==> config.mk <==
export PLATFORM = ihp-sg13g2
export DESIGN_NAME = lfsr_stream
export DESIGN_NICKNAME = d
export VERILOG_FILES = /design/src/rtl/lfsr_stream.sv
export SDC_FILE = /design/constraint.sdc
export NUM_CORES = 1
export LEC_CHECK = 0
export ABC_AREA = 1
export BUFFER_PORTS_ARGS = -buffer_cell sg13g2_buf_2
export CAP_MARGIN = 5
export CORE_UTILIZATION = 52
export DETAILED_ROUTE_END_ITERATION = 8
export HOLD_SLACK_MARGIN = 0.1
export PLACE_DENSITY = 0.86
export SLEW_MARGIN = 20
export SYNTH_ARGS = -nofsm -noshare
export SYNTH_HDL_FRONTEND = slang
export SYNTH_SLANG_ARGS = --single-unit
==> constraint.sdc <==
create_clock -name clk_i -period 2.7 [get_ports clk_i]
set_input_delay 0.27 -clock clk_i [delete_from_list [all_inputs] [get_ports clk_i]]
set_output_delay 0.27 -clock clk_i [all_outputs]
set_load 0.05 [all_outputs]
==> src/rtl/lfsr_stream.sv <==
// Fibonacci LFSR pseudo-random source with runtime seed load, zero-seed protection,
// a one-entry valid/ready output register and period/wrap detection.
module lfsr_stream #(
    parameter int unsigned       WIDTH = 32,
    parameter logic [WIDTH-1:0]  TAPS  = WIDTH'(32'h088C_8892),
    parameter logic [WIDTH-1:0]  SEED  = WIDTH'(32'h00B5_FFED),
    parameter int unsigned       STEP  = 1,
    parameter int unsigned       CNT_W = 32
) (
    input  logic             clk_i,
    input  logic             reset_i,
    input  logic             en_i,
    input  logic             seed_valid_i,
    input  logic [WIDTH-1:0] seed_i,
    output logic             out_valid_o,
    input  logic             out_ready_i,
    output logic [STEP-1:0]  out_data_o,
    output logic [WIDTH-1:0] state_o,
    output logic             zero_seed_o,
    output logic             wrap_o,
    output logic [CNT_W-1:0] period_o
);

    logic [WIDTH-1:0] state_q, state_d;
    logic [WIDTH-1:0] seed_q, seed_d;
    logic             valid_q, valid_d;
    logic [STEP-1:0]  data_q, data_d;
    logic [CNT_W-1:0] cnt_q, cnt_d;
    logic             zero_q, zero_d;
    logic             wrap_q, wrap_d;
    logic [CNT_W-1:0] period_q, period_d;

    logic [WIDTH-1:0] beat_state_c;
    logic [STEP-1:0]  beat_bits_c;
    logic             advance_c;

    // STEP single shifts unrolled; the first generated feedback bit lands in the MSB.
    always_comb begin
        beat_state_c = state_q;
        beat_bits_c  = '0;
        for (int unsigned k = 0; k < STEP; k++) begin
            beat_bits_c[STEP-1-k] = ^(beat_state_c & TAPS);
            beat_state_c          = {beat_state_c[WIDTH-2:0], beat_bits_c[STEP-1-k]};
        end
    end

    assign advance_c = en_i & (~valid_q | out_ready_i) & ~seed_valid_i;

    // Seed load outranks advance; an unaccepted beat freezes data and state.
    always_comb begin
        state_d  = state_q;
        seed_d   = seed_q;
        valid_d  = valid_q;
        data_d   = data_q;
        cnt_d    = cnt_q;
        zero_d   = zero_q;
        wrap_d   = 1'b0;
        period_d = period_q;
        if (seed_valid_i) begin
            valid_d = 1'b0;
            cnt_d   = '0;
            if (seed_i == '0) begin
                state_d = SEED;
                seed_d  = SEED;
                zero_d  = 1'b1;
            end else begin
                state_d = seed_i;
                seed_d  = seed_i;
                zero_d  = 1'b0;
            end
        end else if (advance_c) begin
            state_d = beat_state_c;
            data_d  = beat_bits_c;
            valid_d = 1'b1;
            if (beat_state_c == seed_q) begin
                wrap_d   = 1'b1;
                period_d = cnt_q + CNT_W'(1);
                cnt_d    = '0;
            end else begin
                cnt_d = cnt_q + CNT_W'(1);
            end
        end else if (valid_q && out_ready_i) begin
            valid_d = 1'b0;
        end
    end

    always_ff @(posedge clk_i or posedge reset_i) begin
        if (reset_i) begin
            state_q  <= SEED;
            seed_q   <= SEED;
            valid_q  <= 1'b0;
            data_q   <= '0;
            cnt_q    <= '0;
            zero_q   <= 1'b0;
            wrap_q   <= 1'b0;
            period_q <= '0;
        end else begin
            state_q  <= state_d;
            seed_q   <= seed_d;
            valid_q  <= valid_d;
            data_q   <= data_d;
            cnt_q    <= cnt_d;
            zero_q   <= zero_d;
            wrap_q   <= wrap_d;
            period_q <= period_d;
        end
    end

    assign out_valid_o = valid_q;
    assign out_data_o  = data_q;
    assign state_o     = state_q;
    assign zero_seed_o = zero_q;
    assign wrap_o      = wrap_q;
    assign period_o    = period_q;

endmodule

# [After elaboration in Yosys (flattened, before gate mapping)]
# Index checks and enable logic that the tools add are counted.
[totals] ff_bits=132 input_bits=37
[classes] addsub=1 n_eq_ne=1 mux=13 n_bitwise=5 n_reduce_logical=7
[op_table] cell="32-bit two-way mux" count=6
[op_table] cell="32-bit by 1-bit adder with 32-bit output (second input constant)" count=1
[op_table] cell="32-bit equality test" count=1
[op_table] cell="32-bit logical NOT" count=1
[op_table] cell="32-bit parity" count=1
[op_table] cell="1-bit two-way mux" count=7
[op_table] cell="3-bit AND reduction" count=1
[op_table] cell="3-bit nonzero test" count=1
[op_table] cell="1-bit AND" count=2
[op_table] cell="1-bit NOT" count=2
[op_table] cell="2-bit AND reduction" count=1
[op_table] cell="2-bit nonzero test" count=1
[op_table] cell="1-bit logical AND" count=1
[op_table] cell="1-bit bitwise OR" count=1

# [Depth between registers and ports, before layout]
# Gate-level depths: netlist of the first run.
[logic_depth] word_depth=6 ltp_mapped=15 mapped_depth_nobuf=14

# [Worst setup path before layout of the first run]
# No wires, ideal clock.
[synth_timing] path_type="register to register" from="reg cnt_q[0]" to="reg period_q[31], in the netlist period_o[31]" t_arrival_ps=2239 required_time_ps=2582 setup_slack_ps=343 stages_incl_launch_ff=16 path_buffers=1 synth_period_minus_slack_ps=2357 cell_sequence="dfrbpq_1 -> nand2_2 -> nor3_2 -> nand4_1 -> nor3_2 -> nand4_1 -> nor3_2 -> nand4_1 -> buf_4 -> nor3_2 -> nand4_1 -> nor3_2 -> nand3_1 -> nand2b_1 -> nand3_1 -> nand2_1"
[synth_between] elab_chain_len=1
[synth_lines] item="start, declared" line_no="28" rtl="logic [CNT_W-1:0] cnt_q, cnt_d;"
[synth_lines] item="start signal, assigned" line_no="102" rtl="cnt_q <= cnt_d;"
[synth_lines] item="32-bit by 1-bit adder with 32-bit output" line_no="77" rtl="period_d = cnt_q + CNT_W'(1);"
[synth_lines] item="end signal, assigned" line_no="105" rtl="period_q <= period_d;"
[synth_lines] item="end, declared" line_no="31" rtl="logic [CNT_W-1:0] period_q, period_d;"
# Every way passes these cells.
# A chain may end at the register's enable or synchronous reset.

# [Worst setup path after layout of the first run]
[layout_timing] from="reg cnt_q[0]" to="reg period_q[29], in the netlist period_o[29]"
# Same word-level chain as after synthesis.

==> impl_metrics.yaml, run 1 <==
grt:
  grt_pass1_vias: 5704
  grt_usage_pct: 9.76
  antenna_found_initial: 0
  grt_max_degree: 17
  grt_first_pass_wirelength_mm: 38.7
  overflow: 0
die:
  dieArea_um2: 34400
  chipWidth_um: 186
  start_util_pct: 53.2
  taps: 0
  core_um2: 22100
  rows: 39
  io_pins: 105
  die_h_um: 186
finish:
  nets: 944
  area_delta_synth_final_pct: 24.0
  n_antenna_cell: 0
  final_common_cell: "dfrbpq_1"
  layout_common_cells: "132 x dfrbpq_1, 104 x buf_2, 101 x inv_1"
  seqCellArea_um2: 6470
  drive_above_1_share_pct: 17.6
  n_fill_cell: 1013
  multiInputGateArea_um2: 4580
timing:
  maxSlewViolCount: 0
  fin_worst_skew_ns: 0.0135
  worstMarginPinSlew_ns: 0.370
  hold_ws_ns: 0.120
  fin_setup_tns_ns: 0
  hold_violations: 0
  max-slew-margin-rel_pct: 85.3
  fmax_mhz: 399
  finalWorstSetupSlack_ns: 0.191
  min_period_ns: 2.51
  finalSetupViolCount: 0
  min_period_over_period_pct: 92.9
  drv_fanout: 1
clock_network:
  cts_sinks: 132
  post_cts_resized: 0
  cts_root_buf: "buf_8"
  cts_buffer_depth: 3
  numCtsBuffers: 49
  h-tree-depth: 5
  clkTransAtPathRegs_ns: 0.02
  tritoncts: "done"
  clk_latency_ns: 0.36
power_and_ir_drop:
  power_switching_w: 0.00121
  swShare_pct: 20.4
  powerDensity_nw_per_um2: 407
  p_int_w: 0.00474
  p_comb_share_pct: 10.3
  seq_power_share_pct: 48.2
  ir_worst_vdd_v: 0.00652
  clkPwrFrac_pct: 41.5
  p_leak_nw: 586
route:
  postRouteAntennaNets: 0
  wl_mm: 24.9
  dr.pass1.iters: 4
  via_per_inst: 6.28
  vias: 5708
  drc: 0
  drtIter0Drc: 389
  routedWlPerCell_um: 27.3
logic_synthesis:
  mappedNetlistNets: 743
  synth_top_area_share_pct: 54.8
  ys_seq_elements: 132
  synth_area_um2: 11800
  synth_top_cell_by_area: "dfrbpq_1"
  ys_types: 29
  synth.area.top_cells: "dfrbpq_1 55%, o21ai_1 6.0%, xnor2_1 4.7%, inv_1 4.5%, nand2_1 4.4%"
  yosysWarnings: 1
  synthCells: 706
  ys_seq_area_share_pct: 54.8
  syn_avg_cell_area_um2: 16.7
outcome:
  outcome: "finished with violations"
  violations: "max-fanout violations"
place:
  gp_congestion: 0.551
  dp_slack_ns: 0.160
  portBuffers: 104
  hpwl_mm: 18.5
run:
  cap_violations: 0
hold_path:
  holdCritPathClass: "primary input to flip-flop"
  hold_start: "seed_i[4]"
setup_path:
  critPathKind: "flip-flop to flip-flop"
  cp-end-kind: "flip-flop"
  worst-path-max-fanout: 6
  startpoint_type: "flip-flop"
  reg2reg_from: "cnt_q[0]"
  required_ns: 2.94
  cp-startpoint: "cnt_q[0]"
  arrival_ns: 2.75
cell usage after synthesis:
cell,count
nor3_2,5
nand2b_1,5
nand3b_1,1
a21o_1,2
and4_1,2
nand2_2,1
buf_4,1
and2_1,3
mux2_1,27
nor2_1,42
or4_1,1
nor2b_1,21
or2_1,1
xnor2_1,38
nor3_1,4
inv_1,98
dfrbpq_1,132
buf_1,28
or3_1,1
a221oi_1,1
a21oi_1,53
nand2_1,71
and3_1,1
nand3_1,19
nor4_1,13
nand4_1,19
xor2_1,19
o21ai_1,78
a22oi_1,19
layer usage:
layer   GRT usage [%]  wire length [um]  vias up
Metal5              0                29        -
Metal4          0.117              1150        5
Metal3           14.9             10800      210
Metal2           25.0             12900     2627
Metal1              -                 -     2866
worst max-delay path, cell delays in order (launching register included):
cell and delay [ns]:
dfrbpq_1 0.24, nand2_2 0.10, nor3_2 0.16, nand4_1 0.20, nor3_2 0.17, nand4_1 0.17
nor3_2 0.15, nand4_1 0.19, nor3_2 0.19, nand4_1 0.17, nor3_2 0.21, buf_1 0.13
nand3_1 0.10, nand2b_1 0.08, nand3_1 0.08, nand2_1 0.05
area by class of cell:
cell class	count	share of cell area (%)
repair buffers	179	10.4
flip-flops and latches	132	44.2
inverters	98	3.66
clock buffers	49	10.3
multi-input cells	447	31.3
clock inverters	4	0.149
power groups by stage:
stage	clock network, W	registers, W	logic, W
finish	0.00247	0.00287	0.000615
global route	0.00259	0.00288	0.000665
CTS	0.00248	0.00286	0.000613
detailed placement	0	0.00288	0.000603
global placement	0	0.00288	0.000593
floorplan	0	0.00292	0.000356
through the flow:
stage	std cells	cell area [um2]	util (%)	total power, W
2_1_floorplan	706	11800	-	0.00328
3_3_place_gp	842	13000	58.5	0.00347
3_5_place_dp	842	13000	58.5	0.00348
4_1_cts	899	14600	65.7	0.00596
5_1_grt	909	14600	66.0	0.00613
6_report	909	14600	66.0	0.00595
logic make-up (layout without fill, tap and decap cells):
logic type / after synthesis / after routing / synth area share (%)
compound gates: 153 / 153 / 12.2
xor+xnor: 57 / 57 / 7.02
mux: 27 / 27 / 4.15
flops: 132 / 132 / 54.8
buf+inv: 127 / 330 / 6.37
simple gates: 210 / 210 / 15.5
timing repair:
action	4_1_cts	5_1_grt
endpoints found under the setup margin	0	12
endpoints found under the hold margin	4	0
hold buffers	4	0
setup buffers	0	10
sequential cells by signal, summed over array words and instances, names as in the netlist:
| register | flops |
|---|---|
| wrap_o | 1 |
| seed_q | 32 |
| zero_seed_o | 1 |
| state_o | 32 |
| cnt_q | 32 |
| out_valid_o | 1 |
| out_data_o | 1 |
| period_o | 32 |
path summary, 6_finish.rpt:
check | cells past startpoint | slack [ns] | endpoint
worst max-delay path | 15 | 0.19 | period_o[29]
worst min-delay path | 3 | 0.12 | seed_q[4]
worst max register to register | 15 | 0.19 | period_o[29]
worst min register to register | 2 | 0.29 | period_o[31]
max in group asynchronous | 5 | 1.73 | cnt_q[12]
min in group asynchronous | 3 | 0.32 | state_o[14]
(Power assumes the default switching activity.)
==> run 2: changes to the inputs <==
Settings changed: CELL_PAD_IN_SITES_DETAIL_PLACEMENT set to 1, CELL_PAD_IN_SITES_GLOBAL_PLACEMENT set to 1, CORE_UTILIZATION 52 to 42, CTS_BUF_LIST set to sg13g2_buf_4.
==> run 2 against run 1 <==
The flow still finishes with violations (max-fanout violations). Largest power group unchanged. Final cell count grew 1.9%. Global-route usage shrank 1.0 points. Sequential power is essentially flat. Maximum frequency shrank 0.70%. Combinational power grew 4.1%. Worst setup slack lost 0.018 ns. Critical path depth shrank 1. Cell area shrank 3.9%. Clock skew grew 0.0010 ns. Sequential cell count is the same. First-iteration DRC count shrank 22%.
==> impl_metrics.yaml, run 2 (same netlist as run 1, synthesis figures left out) <==
finish:
  nets: 961
  drive_above_1_share_pct: 17.6
  n_antenna_cell: 0
  final_core_util_pct: 51.8
  layout_common_cells: "131 x dfrbpq_1, 106 x buf_2, 101 x inv_1"
  instances_no_fill: 926
  n_fill_cell: 1882
  area_delta_synth_final_pct: 19.2
  final_common_cell: "dfrbpq_1"
  final_area_um2: 14100
power_and_ir_drop:
  ir_worst_vdd_v: 0.00686
  p_leak_nw: 795
  powerDensity_nw_per_um2: 333
setup_path:
  worst-path-max-fanout: 7
  arrival_ns: 2.79
  critPathKind: "flip-flop to flip-flop"
  required_ns: 2.97
  cp-end-kind: "flip-flop"
  reg2reg_from: "cnt_q[0]"
  cp-startpoint: "cnt_q[0]"
  startpoint_type: "flip-flop"
timing:
  max-slew-margin-rel_pct: 83.0
  min_period_ns: 2.53
  fmax_mhz: 396
  worstMarginPinSlew_ns: 0.427
  fin_setup_tns_ns: 0
  maxSlewViolCount: 0
  finalSetupViolCount: 0
  drv_fanout: 1
  fin_worst_skew_ns: 0.0145
  min_period_over_period_pct: 93.6
  hold_violations: 0
clock_network:
  cts_root_buf: "buf_4"
  clk_latency_ns: 0.39
  tritoncts: "done"
  numCtsBuffers: 49
  cts_sinks: 132
  cts_buffer_depth: 3
  clkTransAtPathRegs_ns: 0.04
  h-tree-depth: 5
place:
  placed_cells: 842
  portBuffers: 104
  gp_congestion: 0.533
  hpwl_mm: 20.8
  placed_cell_area_um2: 13000
route:
  dr.pass1.iters: 4
  wl_mm: 27.3
  routedWlPerCell_um: 29.5
  drtIter0Drc: 302
  via_per_inst: 6.09
  drc: 0
  vias: 5639
  postRouteAntennaNets: 0
hold_path:
  holdCritPathClass: "primary input to flip-flop"
  hold_start: "seed_i[14]"
outcome:
  outcome: "finished with violations"
  violations: "max-fanout violations"
grt:
  grt_max_degree: 17
  grt_usage_pct: 8.77
  antenna_found_initial: 0
  grt_first_pass_wirelength_mm: 41.6
  grt_pass1_vias: 6057
  overflow: 0
die:
  dieArea_um2: 41000
  chipWidth_um: 203
  core_um2: 27200
  taps: 0
  start_util_pct: 43.4
  rows: 43
  io_pins: 105
  die_h_um: 203
run:
  cap_violations: 0
run 2: through the flow:
step | worst slack, ns | total power [W] | hold slack (ns)
2_1_floorplan | 0.343 | 0.00328 | 0.268
3_3_place_gp | 0.220 | 0.00349 | 0.285
3_5_place_dp | 0.0895 | 0.00350 | 0.290
4_1_cts | 0.0679 | 0.00468 | 0.107
5_1_grt | -0.0752 | 0.00485 | 0.101
6_report | 0.173 | 0.00467 | 0.132
run 2: layer usage:
metal	wire, um	up-vias	track usage (%)
Metal1	-	2892	-
Metal2	14300	2617	21.5
Metal3	11900	130	13.9
Metal4	1140	0	0.572
Metal5	0	-	0
run 2: where the power goes:
part	switching (W)	internal, W
sequential	0.0000845	0.00277
combinational	0.000428	0.000212
clock	0.000513	0.000665
total	0.00103	0.00365
run 2: path summary, 6_finish.rpt:
path                                 to  slack [ns]  cells past startpoint
setup / recovery           period_o[30]        0.17                     14
hold / removal               seed_q[14]        0.13                      3
setup reg to reg           period_o[30]        0.17                     14
hold reg to reg            period_o[31]        0.30                      2
max in group asynchronous    seed_q[23]        1.80                      5
min in group asynchronous    state_o[8]        0.35                      3
run 2: timing repair:
item,in CTS,in global routing
setup buffers,0,17
hold buffers,12,2
setup endpoints to repair,0,12
gates resized for setup,0,1
hold endpoints to repair,13,2
run 2: worst max-delay path: stages (launching register included):
cell and delay [ns]:
dfrbpq_2 0.21, nand2_2 0.08, nor3_2 0.15, nand4_1 0.19
nor3_2 0.16, nand4_1 0.21, nor3_2 0.16, nand4_1 0.19
nor3_2 0.20, nand4_1 0.22, nor3_2 0.25, nand3_1 0.17
nand2_1 0.10, nand3_1 0.08, nand2_1 0.04
run 2: area by class of cell:
cell class | count | area, um2 | area share (%)
clock buffers | 49 | 711 | 5.06
clock inverters | 4 | 21.8 | 0.155
inverters | 98 | 535 | 3.81
multi-input cells | 447 | 4580 | 32.6
repair buffers | 196 | 1740 | 12.4
flip-flops and latches | 132 | 6470 | 46.0
==> run 3: changes to the inputs <==
Settings changed: CORE_MARGIN set to 24.
==> run 3 against run 2 <==
Via count shrank 1.2%. Clock skew down 0.0014 ns. Non-clock buffer count is 1 lower. Register-to-register slack worse by 0.04 ns. Die area grew 13%. Cell area up 0.27%. Largest power group unchanged. Critical endpoint is now cnt_q[30]. Wire length rose by 1.7%. Critical path depth up 2. Final cell count is 0.11% lower. The flow still finishes with violations (max-fanout violations). Maximum frequency shrank 1.7%.
==> impl_metrics.yaml, run 3 (same netlist as run 1, synthesis figures left out) <==
setup_path:
  startpoint_type: "flip-flop"
  critPathKind: "flip-flop to flip-flop"
  rr_worst_depth: 16
  cp_slowest_cell: "dfrbpq_1"
  reg2reg_from: "cnt_q[0]"
  path_common_cell: "nor3_2"
  reg2reg_to: "cnt_q[30]"
  cp-end-kind: "flip-flop"
  critPathMaxStageDelay_ns: 0.24
  cp-startpoint: "cnt_q[0]"
  arrival_ns: 2.84
  crit_path_end: "cnt_q[30]"
  crit_cells: 16
  crit_chain: "nand2_2 -> nor3_2 -> nand4_1 -> buf_2 -> nor3_2 -> nand4_1 -> nor3_2 -> nand4_1 -> nor3_2 -> nand4_1 -> nor3_2 -> buf_2 -> nand3_1 -> nand2_1 -> nand3_1 -> nand2_1"
  critical-path-top-delay-family: "simple AND/OR/NAND/NOR gates"
  worst-path-max-fanout: 5
  r2r_slack_ns: 0.13
  required_ns: 2.96
  path_buf_inv: 2
grt:
  grt_use_metal2_pct: 20.3
  metal3_usage_pct: 12.6
  grt_usage_pct: 8.02
  use_metal4_pct: 0
  grt_first_pass_wirelength_mm: 42.3
  overflow: 0
  top_usage_layer: "Metal2"
  antenna_found_initial: 0
  grt_max_degree: 17
  grt_pass1_vias: 5943
finish:
  n_fill_cell: 1866
  nets: 960
  multiInputGateArea_um2: 4580
  n_antenna_cell: 0
  instances_no_fill: 925
  area_delta_synth_final_pct: 19.5
  drive_above_1_share_pct: 17.8
  seqCellArea_um2: 6470
  final_common_cell: "dfrbpq_1"
  final_area_um2: 14100
  layout_common_cells: "132 x dfrbpq_1, 108 x buf_2, 101 x inv_1"
place:
  hpwl_mm: 21.5
  placed_cell_area_um2: 13000
  portBuffers: 104
  placed_cells: 843
  dp_slack_ns: 0.0298
  gp_congestion: 0.535
timing:
  finalSetupViolCount: 0
  min_period_ns: 2.57
  min_period_over_period_pct: 95.2
  hold_violations: 0
  maxSlewViolCount: 0
  fmax_mhz: 389
  fin_worst_skew_ns: 0.0131
  max-slew-margin-rel_pct: 78.6
  drv_fanout: 1
  finalWorstSetupSlack_ns: 0.129
  worstMarginPinSlew_ns: 0.537
  hold_ws_ns: 0.127
route:
  wl_metal2_mm: 15.2
  routedWlPerCell_um: 30.0
  dr.pass1.iters: 4
  wl_metal4_um: 464
  via_per_inst: 6.02
  drtIter0Drc: 347
  wl_mm: 27.8
  wl_metal3_mm: 12.0
  drc: 0
  vias: 5569
  postRouteAntennaNets: 0
clock_network:
  tritoncts: "done"
  cts_root_buf: "buf_4"
  clkTransAtPathRegs_ns: 0.04
  numCtsBuffers: 49
  clk_latency_ns: 0.39
  cts_sinks: 132
  cts_buffer_depth: 3
  h-tree-depth: 5
  post_cts_resized: 0
die:
  chipWidth_um: 216
  dieArea_um2: 46500
  start_util_pct: 43.3
  core_um2: 27200
  die_h_um: 216
  io_pins: 105
  taps: 0
  rows: 43
power_and_ir_drop:
  power_switching_w: 0.00103
  ir_worst_vdd_v: 0.00514
  powerDensity_nw_per_um2: 332
  power.total_w: 0.00468
  p_leak_nw: 804
  seq_power_share_pct: 61.0
  clkPwrFrac_pct: 25.3
  p_int_w: 0.00365
  p_comb_share_pct: 13.7
  swShare_pct: 22.0
hold_path:
  holdCritPathClass: "primary input to flip-flop"
outcome:
  violations: "max-fanout violations"
  outcome: "finished with violations"
run:
  cap_violations: 0
## run 3: cell count changes in the layout (fill, tap and decap cells not counted), sizes merged
cell / before / now
buf: 231 / 226
dlygate4sd3: 14 / 18
## run 3: worst min path at each step
| stage | cells past startpoint | end | startpoint |
|---|---|---|---|
| floorplan | 2 | cnt_q[8] | cnt_q[8] |
| global route | 3 | seed_q[7] | seed_i[7] |
| global placement | 2 | cnt_q[8] | cnt_q[8] |
| finish | 4 | seed_q[21] | seed_i[21] |
| CTS | 3 | seed_q[15] | seed_i[15] |
| detailed placement | 2 | seed_q[17] | seed_q[17] |
## run 3: worst register-to-register path, stage delays in order, from the launching register on
cell and delay, ns:
dfrbpq_1 0.24, nand2_2 0.10, nor3_2 0.15, nand4_1 0.13, buf_2 0.12, nor3_2 0.13
nand4_1 0.20, nor3_2 0.16, nand4_1 0.17, nor3_2 0.19, nand4_1 0.22, nor3_2 0.19
buf_2 0.14, nand3_1 0.12, nand2_1 0.08, nand3_1 0.07, nand2_1 0.04
## run 3: per-stage QoR
| stage | util, % | TNS (ns) |
|---|---|---|
| floorplan | - | 0 |
| global placement | 47.7 | 0 |
| global route | 51.8 | -0.442 |
| detailed placement | 47.7 | 0 |
| CTS | 51.2 | 0 |
| finish | 51.8 | 0 |
## run 3: per-layer routing
metal   share of wire (%)  vias to the layer above
Metal1                  -                     2898
Metal2                 55                     2599
Metal3                 43                       67
Metal4                1.7                        5
Metal5               0.15                        -
## run 3: power groups by stage
stage / clock (W) / sequential [W] / combinational, W
floorplan: 0 / 0.00292 / 0.000356
global placement: 0 / 0.00288 / 0.000609
detailed placement: 0 / 0.00288 / 0.000622
CTS: 0.00120 / 0.00286 / 0.000640
global route: 0.00128 / 0.00287 / 0.000699
finish: 0.00118 / 0.00286 / 0.000641
## run 3: layout make-up
cell class                      count  area share, %
Timing Repair Buffer              195           12.6
Multi-Input combinational cell    447           32.5
Clock buffer                       49           5.05
Sequential cell                   132           45.9
Inverter                           98           3.80
Clock inverter                      4          0.155
## run 3: what timing repair did
| item | CTS | global route |
|---|---|---|
| setup buffers | 1 | 10 |
| pin swaps | 1 | 6 |
| endpoints found under the setup margin | 2 | 12 |
| endpoints found under the hold margin | 16 | 4 |
| hold buffers | 14 | 4 |
